==> src/rtl/fetch_pkg.sv <==
// fetch_pkg: shared defaults, NOP encoding and queue entry layout for the fetch front end
package fetch_pkg;
  localparam int PC_W_DEF = 32;
  localparam int ADDR_W_DEF = 12;
  localparam int DATA_W_DEF = 32;
  localparam int DEPTH_DEF = 4;
  localparam logic [DATA_W_DEF-1:0] NOP = '0;
  typedef struct packed {
    logic [PC_W_DEF-1:0] pc_plus1;
    logic [DATA_W_DEF-1:0] instr;
  } fetch_entry_t;
endpackage

==> src/rtl/fetch_fifo.sv <==
// fetch_fifo: synchronous FIFO with clear having priority over push and pop
module fetch_fifo #(
  parameter int DEPTH = 4,
  parameter int W = 64
) (
  input  logic                     clock,
  input  logic                     reset,
  input  logic                     push,
  input  logic                     pop,
  input  logic                     clear,
  input  logic [W-1:0]             din,
  output logic [$clog2(DEPTH):0]   count,
  output logic [W-1:0]             head
);
  localparam int AW = $clog2(DEPTH);
  logic [W-1:0] mem [DEPTH];
  logic [AW-1:0] rd_ptr, wr_ptr;
  // pointers wrap naturally because DEPTH is a power of two
  always_ff @(posedge clock) begin
    if (reset || clear) begin
      rd_ptr <= '0;
      wr_ptr <= '0;
      count <= '0;
    end else begin
      if (push) wr_ptr <= wr_ptr + AW'(1);
      if (pop) rd_ptr <= rd_ptr + AW'(1);
      count <= count + (AW+1)'(push) - (AW+1)'(pop);
    end
  end
  // storage needs no reset; occupancy is tracked by the pointers
  always_ff @(posedge clock) begin
    if (push) mem[wr_ptr] <= din;
  end
  assign head = mem[rd_ptr];
endmodule

==> src/rtl/fetch_queue_unit.sv <==
// fetch_queue_unit: PC owner, imem issue and decode-facing instruction queue with redirect flush
module fetch_queue_unit
  import fetch_pkg::*;
#(
  parameter int PC_W = PC_W_DEF,
  parameter int ADDR_W = ADDR_W_DEF,
  parameter int DATA_W = DATA_W_DEF,
  parameter int DEPTH = DEPTH_DEF
) (
  input  logic                       clock,
  input  logic                       reset,
  output logic [ADDR_W-1:0]          imem_addr,
  output logic                       imem_en,
  input  logic [DATA_W-1:0]          imem_q,
  output logic                       dec_valid,
  input  logic                       dec_ready,
  output logic [DATA_W-1:0]          dec_instr,
  output logic [PC_W-1:0]            dec_pc_plus1,
  input  logic                       redirect_valid,
  input  logic [PC_W-1:0]            redirect_target,
  output logic [$clog2(DEPTH):0]     q_count,
  output logic                       q_full
);
  localparam int CW = $clog2(DEPTH) + 1;
  localparam logic [CW-1:0] FULL = CW'(DEPTH);
  logic [PC_W-1:0] pc, inflight_pc;
  logic inflight, issue, pop, push;
  logic [PC_W+DATA_W-1:0] head;
  assign issue = ~reset & ~redirect_valid & ((q_count + CW'(inflight)) < FULL);
  assign push = inflight & ~redirect_valid & ~reset;
  assign imem_en = issue;
  assign imem_addr = pc[ADDR_W-1:0];
  assign dec_valid = (q_count != '0) & ~redirect_valid & ~reset;
  assign pop = dec_valid & dec_ready;
  assign dec_instr = dec_valid ? head[DATA_W-1:0] : DATA_W'(NOP);
  assign dec_pc_plus1 = dec_valid ? head[PC_W+DATA_W-1:DATA_W] : '0;
  assign q_full = q_count == FULL;
  // pc and the single outstanding read; redirect and reset drop any in-flight response
  always_ff @(posedge clock) begin
    if (reset) begin
      pc <= '0;
      inflight <= 1'b0;
      inflight_pc <= '0;
    end else if (redirect_valid) begin
      pc <= redirect_target;
      inflight <= 1'b0;
    end else begin
      inflight <= issue;
      if (issue) begin
        pc <= pc + PC_W'(1);
        inflight_pc <= pc;
      end
    end
  end
  fetch_fifo #(.DEPTH(DEPTH), .W(PC_W + DATA_W)) u_fifo (
    .clock(clock),
    .reset(reset),
    .push(push),
    .pop(pop),
    .clear(redirect_valid),
    .din({inflight_pc + PC_W'(1), imem_q}),
    .count(q_count),
    .head(head)
  );
endmodule
==> config.mk <==
export PLATFORM = asap7
export DESIGN_NAME = fetch_queue_unit
export DESIGN_NICKNAME = d
export VERILOG_FILES = /design/src/rtl/fetch_pkg.sv /design/src/rtl/fetch_fifo.sv /design/src/rtl/fetch_queue_unit.sv
export SDC_FILE = /design/constraint.sdc
export NUM_CORES = 1
export LEC_CHECK = 0
export ABC_AREA = 1
export BUFFER_PORTS_ARGS = -buffer_cell BUFx2_ASAP7_75t_R
export CORE_MARGIN = 0.5
export CORE_UTILIZATION = 38
export CORNER = WC
export CTS_BUF_LIST = BUFx8_ASAP7_75t_R BUFx16f_ASAP7_75t_R
export CTS_CLUSTER_DIAMETER = 30
export CTS_CLUSTER_SIZE = 20
export DETAILED_ROUTE_END_ITERATION = 10
export GPL_TIMING_DRIVEN = 0
export SYNTH_ARGS = -nofsm -noshare
export SYNTH_HDL_FRONTEND = slang
export SYNTH_HIERARCHICAL = 1
export SYNTH_MINIMUM_KEEP_SIZE = 0
export SYNTH_SLANG_ARGS = --single-unit
==> constraint.sdc <==
# times in ps, capacitances in fF
create_clock -name clock -period 640 [get_ports clock]
set_input_delay 128 -clock clock [delete_from_list [all_inputs] [get_ports clock]]
set_output_delay 128 -clock clock [all_outputs]
set_load 5 [all_outputs]
# ---- After elaboration in Yosys (flattened, before gate mapping)
# Memories as Yosys holds them, arrays and structs flattened. A register that Yosys moved wholly into a read port is not among the register bits.
# Index checks and enable logic that the tools add are counted.
dict set report classes {
  n_bitwise 9
  addsub 7
  muxes 8
  n_eq_ne 1
  magnitude_cmp 1
  n_reduce_logical 5
}
# cell count
set op_table {}
lappend op_table {{32-bit 2-to-1 mux} 4}
lappend op_table {{32-bit by 1-bit adder with 32-bit output, second input constant} 2}
lappend op_table {{1-bit AND} 7}
lappend op_table {{3-bit by 1-bit adder with 3-bit output} 2}
lappend op_table {{2-bit by 1-bit adder with 2-bit output, second input constant} 2}
lappend op_table {{2-bit 2-to-1 mux} 2}
lappend op_table {{3-bit == test, second input constant} 1}
lappend op_table {{3-bit less-than comparator, second input constant} 1}
lappend op_table {{3-bit nonzero test} 1}
lappend op_table {{3-bit by 1-bit subtractor with 3-bit output} 1}
lappend op_table {{1-bit 2-to-1 mux} 2}
lappend op_table {{1-bit NOT} 2}
lappend op_table {{2-bit AND reduction} 1}
lappend op_table {{2-bit nonzero test} 1}
lappend op_table {{2-bit OR reduction} 1}
lappend op_table {{1-bit logical OR} 1}
dict set report word_totals {
  memories 1
  out_inout_bits 82
  ram_bits 256
  inputBits 68
  ff_bits 72
}
# name words width rd rd_clocked_by_memory_dff wr line_no
set memory_table {}
lappend memory_table {u_fifo.mem 4 64 1 1 1 fetch_fifo.sv:16} ;# logic [W-1:0] mem [DEPTH];

# ---- Depth between registers and ports, before layout
# Gate-level depths: netlist (run 1).
dict set report logic_depth {
  depth_word 6
  depth_mapped 13
}

# ---- Modules after synthesis
# Netlist (run 1), hierarchy kept.
# mod n_inst area_per_inst_um2 cells_per_inst
set by_module_without_submodules {}
lappend by_module_without_submodules {fetch_fifo 1 198.317 1588}
lappend by_module_without_submodules {fetch_queue_unit 1 79.898 704}

# ---- Worst setup path before layout (run 1)
# Ideal clock, no wire load.
dict set report synth_timing {
  kind {register to output}
  from {register u_fifo.count[1]}
  to {output imem_en}
  arrival_time_ps 497.2
  setup_slack_ps 14.8
  required_ps 512.0
  stages_incl_launch_ff 10
  path_buffers 3
  cell_sequence {DFFHQNx1 -> INVx1 -> NAND2x1 -> NOR2x1 -> AOI21x1 -> NAND2x2 -> INVx2 -> BUFx6f -> BUFx12f -> BUFx12f}
}
dict set report synth_via {
  elab_chain_len 3
}
# item line_no
set synth_lines {}
lappend synth_lines {{start, declared} fetch_fifo.sv:12} ;# output logic [$clog2(DEPTH):0] count,
lappend synth_lines {{start signal, assigned} fetch_fifo.sv:27} ;# count <= count + (AW+1)'(push) - (AW+1)'(pop);
lappend synth_lines {{3-bit by 1-bit adder with 3-bit output} fetch_queue_unit.sv:29} ;# assign issue = ~reset & ~redirect_valid & ((q_count + CW'(inflight)) < FULL);
lappend synth_lines {{3-bit less-than comparator} fetch_queue_unit.sv:29}
lappend synth_lines {{1-bit AND} fetch_queue_unit.sv:29}
lappend synth_lines {{end, declared} fetch_queue_unit.sv:13} ;# output logic imem_en,
# Every way passes these cells.

# ---- Worst setup path in the final report (run 1)
dict set report layout_timing {
  from {register u_fifo.count[0]}
  to {output dec_instr[28]}
}
dict set report layout_via {
  elab_chain_len 4
}
# item line_no
set layout_lines {}
lappend layout_lines {{3-bit nonzero test} fetch_queue_unit.sv:33} ;# assign dec_valid = (q_count != '0) & ~redirect_valid & ~reset;
lappend layout_lines {{1-bit AND (2 in a row)} fetch_queue_unit.sv:33}
lappend layout_lines {{32-bit 2-to-1 mux} fetch_queue_unit.sv:35} ;# assign dec_instr = dec_valid ? head[DATA_W-1:0] : DATA_W'(NOP);
lappend layout_lines {{end, declared} fetch_queue_unit.sv:17} ;# output logic [DATA_W-1:0] dec_instr,
# Every way passes these cells.

==> impl_metrics.yaml, run 1 <==
routing:
  drc: 0
  vias: 19070
  routedWlPerCell_um: 2.304
  drtIter0Drc: 242
  drt.antenna.violating_nets: 0
  totalWireLength_um: 6299
  avgViaCountPerCell: 6.975
  firstDrtPassIters: 4
synth:
  ys_warn_count: 33
  synthCells: 2292
  synth_sequential_area_ratio_pct: 34.59
  synth_cell_types: 29
  ys_seq_elements: 330
  synthArstFlopShare_pct: 0
  netlist_area_um2: 278.2
  syn_avg_cell_area_um2: 0.1214
  synth_fp_nets: 2361
  ys.flop_type: "DFFHQNx1"
layout:
  synthToLayoutAreaGrowth_pct: 11.93
  final_area_um2: 311.4
  nets: 2552
  regArea_um2: 96.23
  layout-drive-gt1-share_pct: 27.59
  fillers: 3696
  antenna_cells: 0
  mostFrequentLayoutCell: "OAI21x1"
  final_cell_mix: "OAI21x1, INVx1, DFFHQNx1"
  multi_input_area_um2: 151.1
timing:
  clock_skew_ps: 12.95
  worstMarginPinSlew_ps: 137.5
  rsz0062_at_grt: "true"
  fin_crit_sh_pct: 97.31
  holdWs_ps: 24.93
  setup_viol: 0
  hold_violations: 0
  relSlewSlack_pct: 57.02
  drv_slew: 0
  fmax_mhz: 1606
  fin_crit_ps: 622.8
  tns_ps: 0
global_route:
  grt_start_max_net_pins: 21
  grt_pass1_wl_um: 9693
  grt_use_m3_pct: 20.55
  grt.m2_usage_pct: 22.67
  grt_pass1_vias: 18040
  grt.busiest_layer: "M2"
  overflow: 0
  track_usage_pct: 9.535
  use_m4_pct: 1.422
setup_path:
  critPathMaxFanout: 7
  crit_type: "register to output pin"
  cp-start-kind: "register"
  cpPeakStageDelay_ps: 91
  cp-end-kind: "output pin"
  timing.critical_path.mode_cell: "BUFx12f"
  crit_chain: "INVx2, NOR2x2, AO21x2, INVx3, BUFx12f, BUFx12f, AND2x2, BUFx6f"
  crit_slowest_cell: "DFFHQNx1"
  cp_data_arrival_time_ps: 495
  crit_required_ps: 512
pwr:
  switching_power_mw: 0.2792
  peakVddDrop_mv: 2.866
  power_frac_comb_pct: 16.1
  power_density_mw_per_mm2: 3295
  p_seq_share_pct: 52.3
  p_int_mw: 0.7424
  cellLeakagePower_nw: 4395
  clkPwrFrac_pct: 31.7
  swShare_pct: 27.21
cts:
  hold_buffers: 0
  cts_buffers: 20
  clk_pin_slew_ps: 27
  cts_buffer_depth: 3
  cts_root_buffer: "BUFx8"
  htreeDepth: 1
  clock_sinks: 330
  cts_tree: "done"
  insertion_delay_ps: 131
die:
  fp.dieW_um: 28.06
  dieArea_um2: 787.3
  rows: 100
  die-height_um: 28.06
  core_area_um2: 729.0
  io_pins: 150
  initial_core_util_pct: 38.16
min_path:
  hp-class: "input pin to register"
place:
  placed_cell_area_um2: 296.4
  port_buffers: 149
  dp_hpwl_um: 4713
  place_congestion: 0.5665
run:
  drv_cap: 0
run_status:
  status: "finished clean"
[critical path: cells and delay by family, from the launching register on]
| family | cells | cell delay, ps |
|---|---|---|
| simple gates | 2 | 56 |
| buf+inv | 5 | 161 |
| compound gates | 1 | 49 |
| flops | 1 | 91 |
[power groups by stage]
stage	Clock, mW	Combinational, mW	Sequential, mW
after floorplan	0	0.138	0.550
after global placement	0	0.161	0.552
after detailed placement	0	0.163	0.552
after CTS	0.330	0.165	0.537
after global routing	0.344	0.175	0.537
final	0.325	0.165	0.536
[worst paths after layout]
path	cells after the start	slack [ps]	from	to
worst min register to register	3	91	u_fifo/mem[2][42]	u_fifo/mem[2][42]
worst min-delay path	3	25	redirect_target[10]	pc[10]
worst max-delay path	8	17	u_fifo/count[0]	dec_instr[28]
worst max register to register	11	71	u_fifo/count[1]	pc[5]
[registers in the layout, summed over array words and instances, names as in the netlist, named ones only]
register	flops
u_fifo/wr_ptr	2
u_fifo/rd_ptr	2
inflight_pc	32
u_fifo/count	3
inflight	1
u_fifo/mem	256
pc	32
[cells by family after synthesis]
family | Yosys count | synth area share [%]
compound gates | 853 | 35.52
xor+xnor | 35 | 2.018
fa+ha+maj | 1 | 0.07337
buf+inv | 579 | 11.54
flops | 330 | 34.59
simple gates | 494 | 16.26
[repair_timing]
action                                  CTS  global route
setup buffers                            12             6
gates cloned                              3             1
resized for setup                       166            62
endpoints found under the setup margin   66            65
pin swaps                                 5             1
endpoints found under the hold margin     0             0
[metal layers]
metal | routed length [um] | vias to the layer above | part of all wire (%)
M7 | 0 | - | 0
M6 | 0 | 0 | 0
M5 | 133 | 0 | 2.1
M4 | 358 | 105 | 5.7
M3 | 3210 | 684 | 51
M2 | 2596 | 10600 | 41
M1 | - | 7678 | -
[synth_stat cells (23+ instances only)]
library cell	number	area share, %
XOR2x2	32	1.8
NAND2x1	227	7.1
AND3x1	27	0.85
NOR2x1	106	3.3
BUFx2	147	3.9
OA21x2	162	5.9
OAI21x1	536	22
BUFx3	24	0.75
INVx1	392	6.2
NAND3x1	23	1.3
AND2x2	89	2.8
AOI21x1	57	2.4
DFFHQNx1	330	35
AOI22x1	75	3.9
[per-stage QoR]
| stage | power, mW | utilization [%] | setup slack (ps) | instances |
|---|---|---|---|---|
| final | 1.026 | 42.72 | 17.21 | 2734 |
| after global routing | 1.056 | 42.72 | -5.055 | 2734 |
| after CTS | 1.031 | 42.32 | -1.328 | 2727 |
| after detailed placement | 0.7149 | 40.66 | -76.18 | 2692 |
| after global placement | 0.7126 | 40.66 | -78.34 | 2692 |
| after floorplan | 0.6885 | - | 14.84 | 2292 |
[area by class of cell]
| class | instances | share of cell area, % |
|---|---|---|
| multi-input cells | 1383 | 48.53 |
| well taps | 251 | 2.350 |
| inverters | 396 | 5.609 |
| clock inverters | 2 | 0.2247 |
| plain buffers | 181 | 5.146 |
| clock buffers | 20 | 1.920 |
| repair buffers | 171 | 5.324 |
| flip-flops and latches | 330 | 30.90 |
Power figures use the tool's default switching activity.
==> inputs of run 2 (changes only) <==
--- a/config.mk
+++ b/config.mk
@@ -17,6 +17,4 @@
 export GPL_TIMING_DRIVEN = 0
 export SYNTH_ARGS = -nofsm -noshare
 export SYNTH_HDL_FRONTEND = slang
-export SYNTH_HIERARCHICAL = 1
-export SYNTH_MINIMUM_KEEP_SIZE = 0
 export SYNTH_SLANG_ARGS = --single-unit
==> run 2 against run 1 <==
Effect of this change: synthesized cell count is 21% lower; routed wire length decreased by 14%; hold slack improved by 4.3 ps; largest cell class unchanged; worst setup slack better by 5.0 ps; total power up 1.4%; critical endpoint is now dec_pc_plus1[9]; die area down 15%; first-iteration DRC count up 5.4%.
==> impl_metrics.yaml, run 2 <==
run_status:
  status: "finished clean"
global_route:
  grt_pass1_wl_um: 8272
  grt_pass1_vias: 15180
  track_usage_pct: 9.652
  overflow: 0
  grt_start_max_net_pins: 21
die:
  io_pins: 150
  core_area_um2: 617.0
  rows: 92
  initial_core_util_pct: 38.15
  fp.dieW_um: 25.89
  dieArea_um2: 670.3
  die-height_um: 25.89
cts:
  cts_tree: "done"
  clock_sinks: 330
  cts_buffers: 20
  cts_buffer_depth: 3
  htreeDepth: 1
  hold_buffers: 0
  insertion_delay_ps: 130
  clk_pin_slew_ps: 25
  cts_root_buffer: "BUFx8"
layout:
  final_cell_mix: "AO21x1, DFFHQNx1, BUFx2"
  nets: 2052
  largest_reg_flops: 256
  fillers: 3040
  layout-drive-gt1-share_pct: 28.44
  mostFrequentLayoutCell: "AO21x1"
  antenna_cells: 0
  synthToLayoutAreaGrowth_pct: 10.41
  reg.largest.list: "u_fifo.mem (256), inflight_pc (32), pc (32)"
  utilization_pct: 42.13
  top_register: "u_fifo.mem"
pwr:
  peakVddDrop_mv: 1.820
  fin_total_pwr_mw: 1.041
  cellLeakagePower_nw: 3432
  power_density_mw_per_mm2: 4003
setup_path:
  crit_required_ps: 512
  timing.critical_path.mode_cell: "BUFx3"
  crit_type: "register to output pin"
  cp-end-kind: "output pin"
  critPathMaxFanout: 10
  crit_chain: "INVx1, BUFx3, BUFx3, AO21x1, AO21x1, AOI21x1, BUFx3"
  reg2reg_from: "u_fifo.count[0]"
  timing.rr.end: "u_fifo.count[2]"
  crit_slowest_cell: "DFFHQNx1"
  cp_data_arrival_time_ps: 490
  worstRegToRegCells: 11
  cpPeakStageDelay_ps: 90
  reg2reg_slack_ps: 123
  cp-start-kind: "register"
synth:
  synthCells: 1803
  synth_cell_types: 40
  ys_seq_elements: 330
  synth_top_area_cell: "DFFHQNx1"
  synth_area_leaders: "DFFHQNx1, AO21x1, AOI21x1"
  synth_fp_nets: 1872
  syn_avg_cell_area_um2: 0.1306
  synth_sequential_area_ratio_pct: 40.87
  synthArstFlopShare_pct: 0
  yosysMostFrequentCell: "AO21x1"
  synthTopCellsByCount: "AO21x1, DFFHQNx1, AOI21x1"
  ys.flop_type: "DFFHQNx1"
  netlist_area_um2: 235.4
  synthDominantCellAreaShare_pct: 40.87
  ys_warn_count: 1
routing:
  drtIter0Drc: 255
  wl_m3_um: 2740
  firstDrtPassIters: 4
  vias: 16050
  totalWireLength_um: 5423
  m2_length_um: 2187
  wl_m4_um: 386
  routedWlPerCell_um: 2.503
  drt.antenna.violating_nets: 0
  drc: 0
  avgViaCountPerCell: 7.406
min_path:
  hp-class: "input pin to register"
  whs_path_depth: 3
  holdPathEnd: "pc[10]"
  hp-start: "redirect_target[10]"
timing:
  holdWs_ps: 29.20
  hold_violations: 0
  fin_crit_ps: 617.8
  worstMarginPinSlew_ps: 145.2
  fin_crit_sh_pct: 96.52
  clock_skew_ps: 14.60
  relSlewSlack_pct: 54.64
  fmax_mhz: 1619
  rsz0062_at_grt: "false"
  setup_viol: 0
  drv_slew: 0
place:
  port_buffers: 148
  place_congestion: 0.5407
  dp_hpwl_um: 4002
run:
  drv_cap: 0
run 2: worst max path at each step:
stage	start	end	slack (ps)
2_1_floorplan	reset	u_fifo.count[2]	61
3_5_place_dp	redirect_valid	dec_pc_plus1[9]	-17
6_report	register	dec_pc_plus1[9]	22
4_1_cts	register	dec_pc_plus1[5]	1
3_3_place_gp	redirect_valid	dec_pc_plus1[9]	-17
5_1_grt	register	dec_pc_plus1[9]	2
run 2: repair_timing:
item | 4_1_cts | 5_1_grt
resized for setup | 36 | 14
pin swaps | 1 | 0
setup buffers | 8 | 4
endpoints found under the setup margin | 66 | 59
run 2: stage by stage:
stage	cell area [um2]	worst slack [ps]	TNS (ps)	std cells
after floorplan	235.4	60.92	0	1803
after global placement	251.6	-17.37	-157.2	2135
after detailed placement	251.6	-17.19	-148.4	2135
after CTS	259.4	1.400	0	2163
after global routing	259.9	1.917	0	2167
final	259.9	22.25	0	2167
run 2: worst max-delay path, delay by kind of cell, from the launching register on:
kind | cells | cell delay (ps)
buffers and inverters | 4 | 166
AOI/OAI and AO/OA | 3 | 102
DFF | 1 | 90
run 2: area by class of cell:
class / instances / area (um2) / share of cell area, %
tap: 184 / 5.365 / 2.064
timing repair buffer: 160 / 12.07 / 4.644
clock inverter: 1 / 0.3208 / 0.1234
buffer: 146 / 12.09 / 4.650
multi-input combinational: 1247 / 124.0 / 47.69
inverter: 78 / 3.587 / 1.380
sequential: 330 / 96.24 / 37.03
clock buffer: 21 / 6.299 / 2.423
run 2: per-layer routing:
| layer | GRT usage, % | vias up | part of all wire [%] |
|---|---|---|---|
| M3 | 20.71 | 655 | 51 |
| M4 | 1.897 | 119 | 7.1 |
| M7 | 0 | - | 0 |
| M2 | 22.45 | 8886 | 40 |
| M1 | - | 6388 | - |
| M5 | 1.544 | 0 | 2.0 |
| M6 | 0 | 0 | 0 |
run 2: logic make-up (layout without fill, tap and decap cells):
logic type | Yosys count | count (layout) | synth area share, %
flops | 330 | 330 | 40.87
compound gates | 741 | 741 | 31.68
xor+xnor | 22 | 22 | 1.505
buf+inv | 226 | 406 | 6.503
fa+ha+maj | 1 | 1 | 0.08670
simple gates | 483 | 483 | 19.35
run 2: power by group:
| group | leakage [nW] | switching, mW | internal [mW] |
|---|---|---|---|
| logic | 2250 | 0.0701 | 0.0834 |
| clock network | 140 | 0.161 | 0.165 |
| registers | 1040 | 0.0242 | 0.534 |
| total | 3430 | 0.255 | 0.782 |
==> inputs of run 3 (changes only) <==
--- a/config.mk
+++ b/config.mk
@@ -8,13 +8,14 @@
 export ABC_AREA = 1
 export BUFFER_PORTS_ARGS = -buffer_cell BUFx2_ASAP7_75t_R
 export CORE_MARGIN = 0.5
-export CORE_UTILIZATION = 38
+export CORE_UTILIZATION = 60
 export CORNER = WC
 export CTS_BUF_LIST = BUFx8_ASAP7_75t_R BUFx16f_ASAP7_75t_R
 export CTS_CLUSTER_DIAMETER = 30
 export CTS_CLUSTER_SIZE = 20
 export DETAILED_ROUTE_END_ITERATION = 10
 export GPL_TIMING_DRIVEN = 0
+export PLACE_DENSITY = 0.82
 export SYNTH_ARGS = -nofsm -noshare
 export SYNTH_HDL_FRONTEND = slang
 export SYNTH_SLANG_ARGS = --single-unit
==> run 3 against run 2 <==
Effect of this change: hold slack gained 5.6 ps; design area shrank 1.4%; utilization grew 24 points; combinational power is essentially flat; register-to-register slack gained 27 ps; clock skew shrank 4.7 ps; via count grew 2.1%; clock-buffer cell count is the same; worst setup slack lost 2.7 ps; first-iteration DRC count grew 44%; critical endpoint is now imem_en.
==> impl_metrics.yaml, run 3 (synthesized netlist as in run 2, its figures left out) <==
cts:
  hold_buffers: 0
  clock_sinks: 330
  cts_buffer_depth: 3
  htreeDepth: 1
  cts_buffers: 20
  insertion_delay_ps: 121
  cts_tree: "done"
  clk_pin_slew_ps: 33
  cts_root_buffer: "BUFx8"
setup_path:
  crit_slowest_cell: "DFFHQNx2"
  critPathMaxFanout: 19
  cpPeakStageDelay_ps: 103
  worstRegToRegCells: 9
  crit_chain: "BUFx2, INVx4, AND3x1, NOR2x2, NOR2x2, BUFx6f, BUFx3"
  cp-start-kind: "register"
  timing.critical_path.mode_cell: "NOR2x2"
  cp-end-kind: "output pin"
  crit_type: "register to output pin"
  cp_data_arrival_time_ps: 492
  crit_required_ps: 512
timing:
  setup_viol: 0
  setup_ws_ps: 19.56
  fin_crit_sh_pct: 96.94
  relSlewSlack_pct: 55.23
  drv_slew: 0
  tns_ps: 0
  clock_skew_ps: 9.873
  hold_violations: 0
  fin_crit_ps: 620.4
  worstMarginPinSlew_ps: 143.2
  rsz0062_at_grt: "false"
  fmax_mhz: 1612
routing:
  wl_m4_um: 497
  drtIter0Drc: 366
  wl_m3_um: 2489
  drc: 0
  drt.antenna.violating_nets: 0
  vias: 16390
  totalWireLength_um: 4858
  avgViaCountPerCell: 7.699
  m2_length_um: 1779
  firstDrtPassIters: 4
  routedWlPerCell_um: 2.282
pwr:
  peakVddDrop_mv: 1.695
  power_density_mw_per_mm2: 3701
  cellLeakagePower_nw: 3356
  fin_total_pwr_mw: 0.9482
layout:
  antenna_cells: 0
  fillers: 2092
  reg.largest.list: "u_fifo.mem (256), inflight_pc (32), pc (32)"
  utilization_pct: 65.76
  layout.cells.non_filler: 2129
  synthToLayoutAreaGrowth_pct: 8.819
  nets: 2052
  final_cell_mix: "AO21x1, DFFHQNx1, BUFx2"
  layout-drive-gt1-share_pct: 28.44
  top_register: "u_fifo.mem"
  largest_reg_flops: 256
  mostFrequentLayoutCell: "AO21x1"
run:
  drv_cap: 0
place:
  place_congestion: 0.5749
  dp.cells: 2097
  dp_slack_ps: -7.037
  dp_hpwl_um: 3567
  port_buffers: 148
global_route:
  overflow: 0
  grt_pass1_vias: 15120
  track_usage_pct: 13.43
  grt_pass1_wl_um: 7579
  grt_start_max_net_pins: 21
die:
  fp.dieW_um: 20.81
  initial_core_util_pct: 60.43
  core_area_um2: 389.5
  die-height_um: 20.81
  dieArea_um2: 433.0
  rows: 73
  io_pins: 150
min_path:
  whs_path_depth: 3
  hp-class: "input pin to register"
run_status:
  status: "finished clean"
## run 3: cell types whose count changed in the layout (fill, tap and decap cells not counted)
cell     before  now
BUFx16f      18    1
BUFx8         3   20
BUFx2       239  248
BUFx3        53   45
BUFx4f        2    1
## run 3: report_power, final
part / internal (mW) / total [mW] / switching [mW]
clock network: 0.0932 / 0.236 / 0.143
registers: 0.531 / 0.556 / 0.0242
logic: 0.0834 / 0.156 / 0.0704
## run 3: worst paths after layout
check / start / endpoint / slack (ps)
worst min-delay path: redirect_target[5] / pc[5] / 35
worst min register to register: u_fifo.mem[3][35] / u_fifo.mem[3][35] / 77
worst max-delay path: u_fifo.count[0] / imem_en / 20
worst max register to register: u_fifo.count[1] / pc[11] / 149
## run 3: final cells by class
type	instances	area [um2]	share of cell area (%)
inverters	78	3.587	1.400
plain buffers	146	12.06	4.707
clock buffers	21	3.820	1.491
flip-flops and latches	330	96.24	37.57
clock inverters	1	0.3208	0.1252
well taps	146	4.257	1.662
repair buffers	160	11.94	4.661
multi-input cells	1247	124.0	48.39
## run 3: critical path: cells and delay by family (launching register included)
kind | cells | cell delay, ps
buffers and inverters | 4 | 150
and+or+nand+nor | 3 | 111
DFF | 1 | 103
## run 3: timing repair
| item | CTS | global route |
|---|---|---|
| setup endpoints to repair | 62 | 62 |
| setup buffers | 5 | 6 |
| pin swaps | 0 | 1 |
| gates resized for setup | 23 | 21 |
| gates cloned | 0 | 1 |
## run 3: per-stage QoR
| stage | instance area (um2) | hold WS (ps) |
|---|---|---|
| global placement | 250.5 | 74.85 |
| CTS | 255.4 | 32.77 |
| floorplan | 235.4 | 72.69 |
| detailed placement | 250.5 | 77.30 |
| finish | 256.2 | 34.83 |
| global route | 256.2 | 30.07 |
## run 3: metal layers
metal | up-vias | share of wire [%] | track usage (%)
M6 | 0 | 0 | 0
M5 | 0 | 1.9 | 1.773
M2 | 8932 | 37 | 32.16
M3 | 956 | 51 | 29.08
M1 | 6389 | - | -
M7 | - | 0 | 0
M4 | 114 | 10 | 1.908
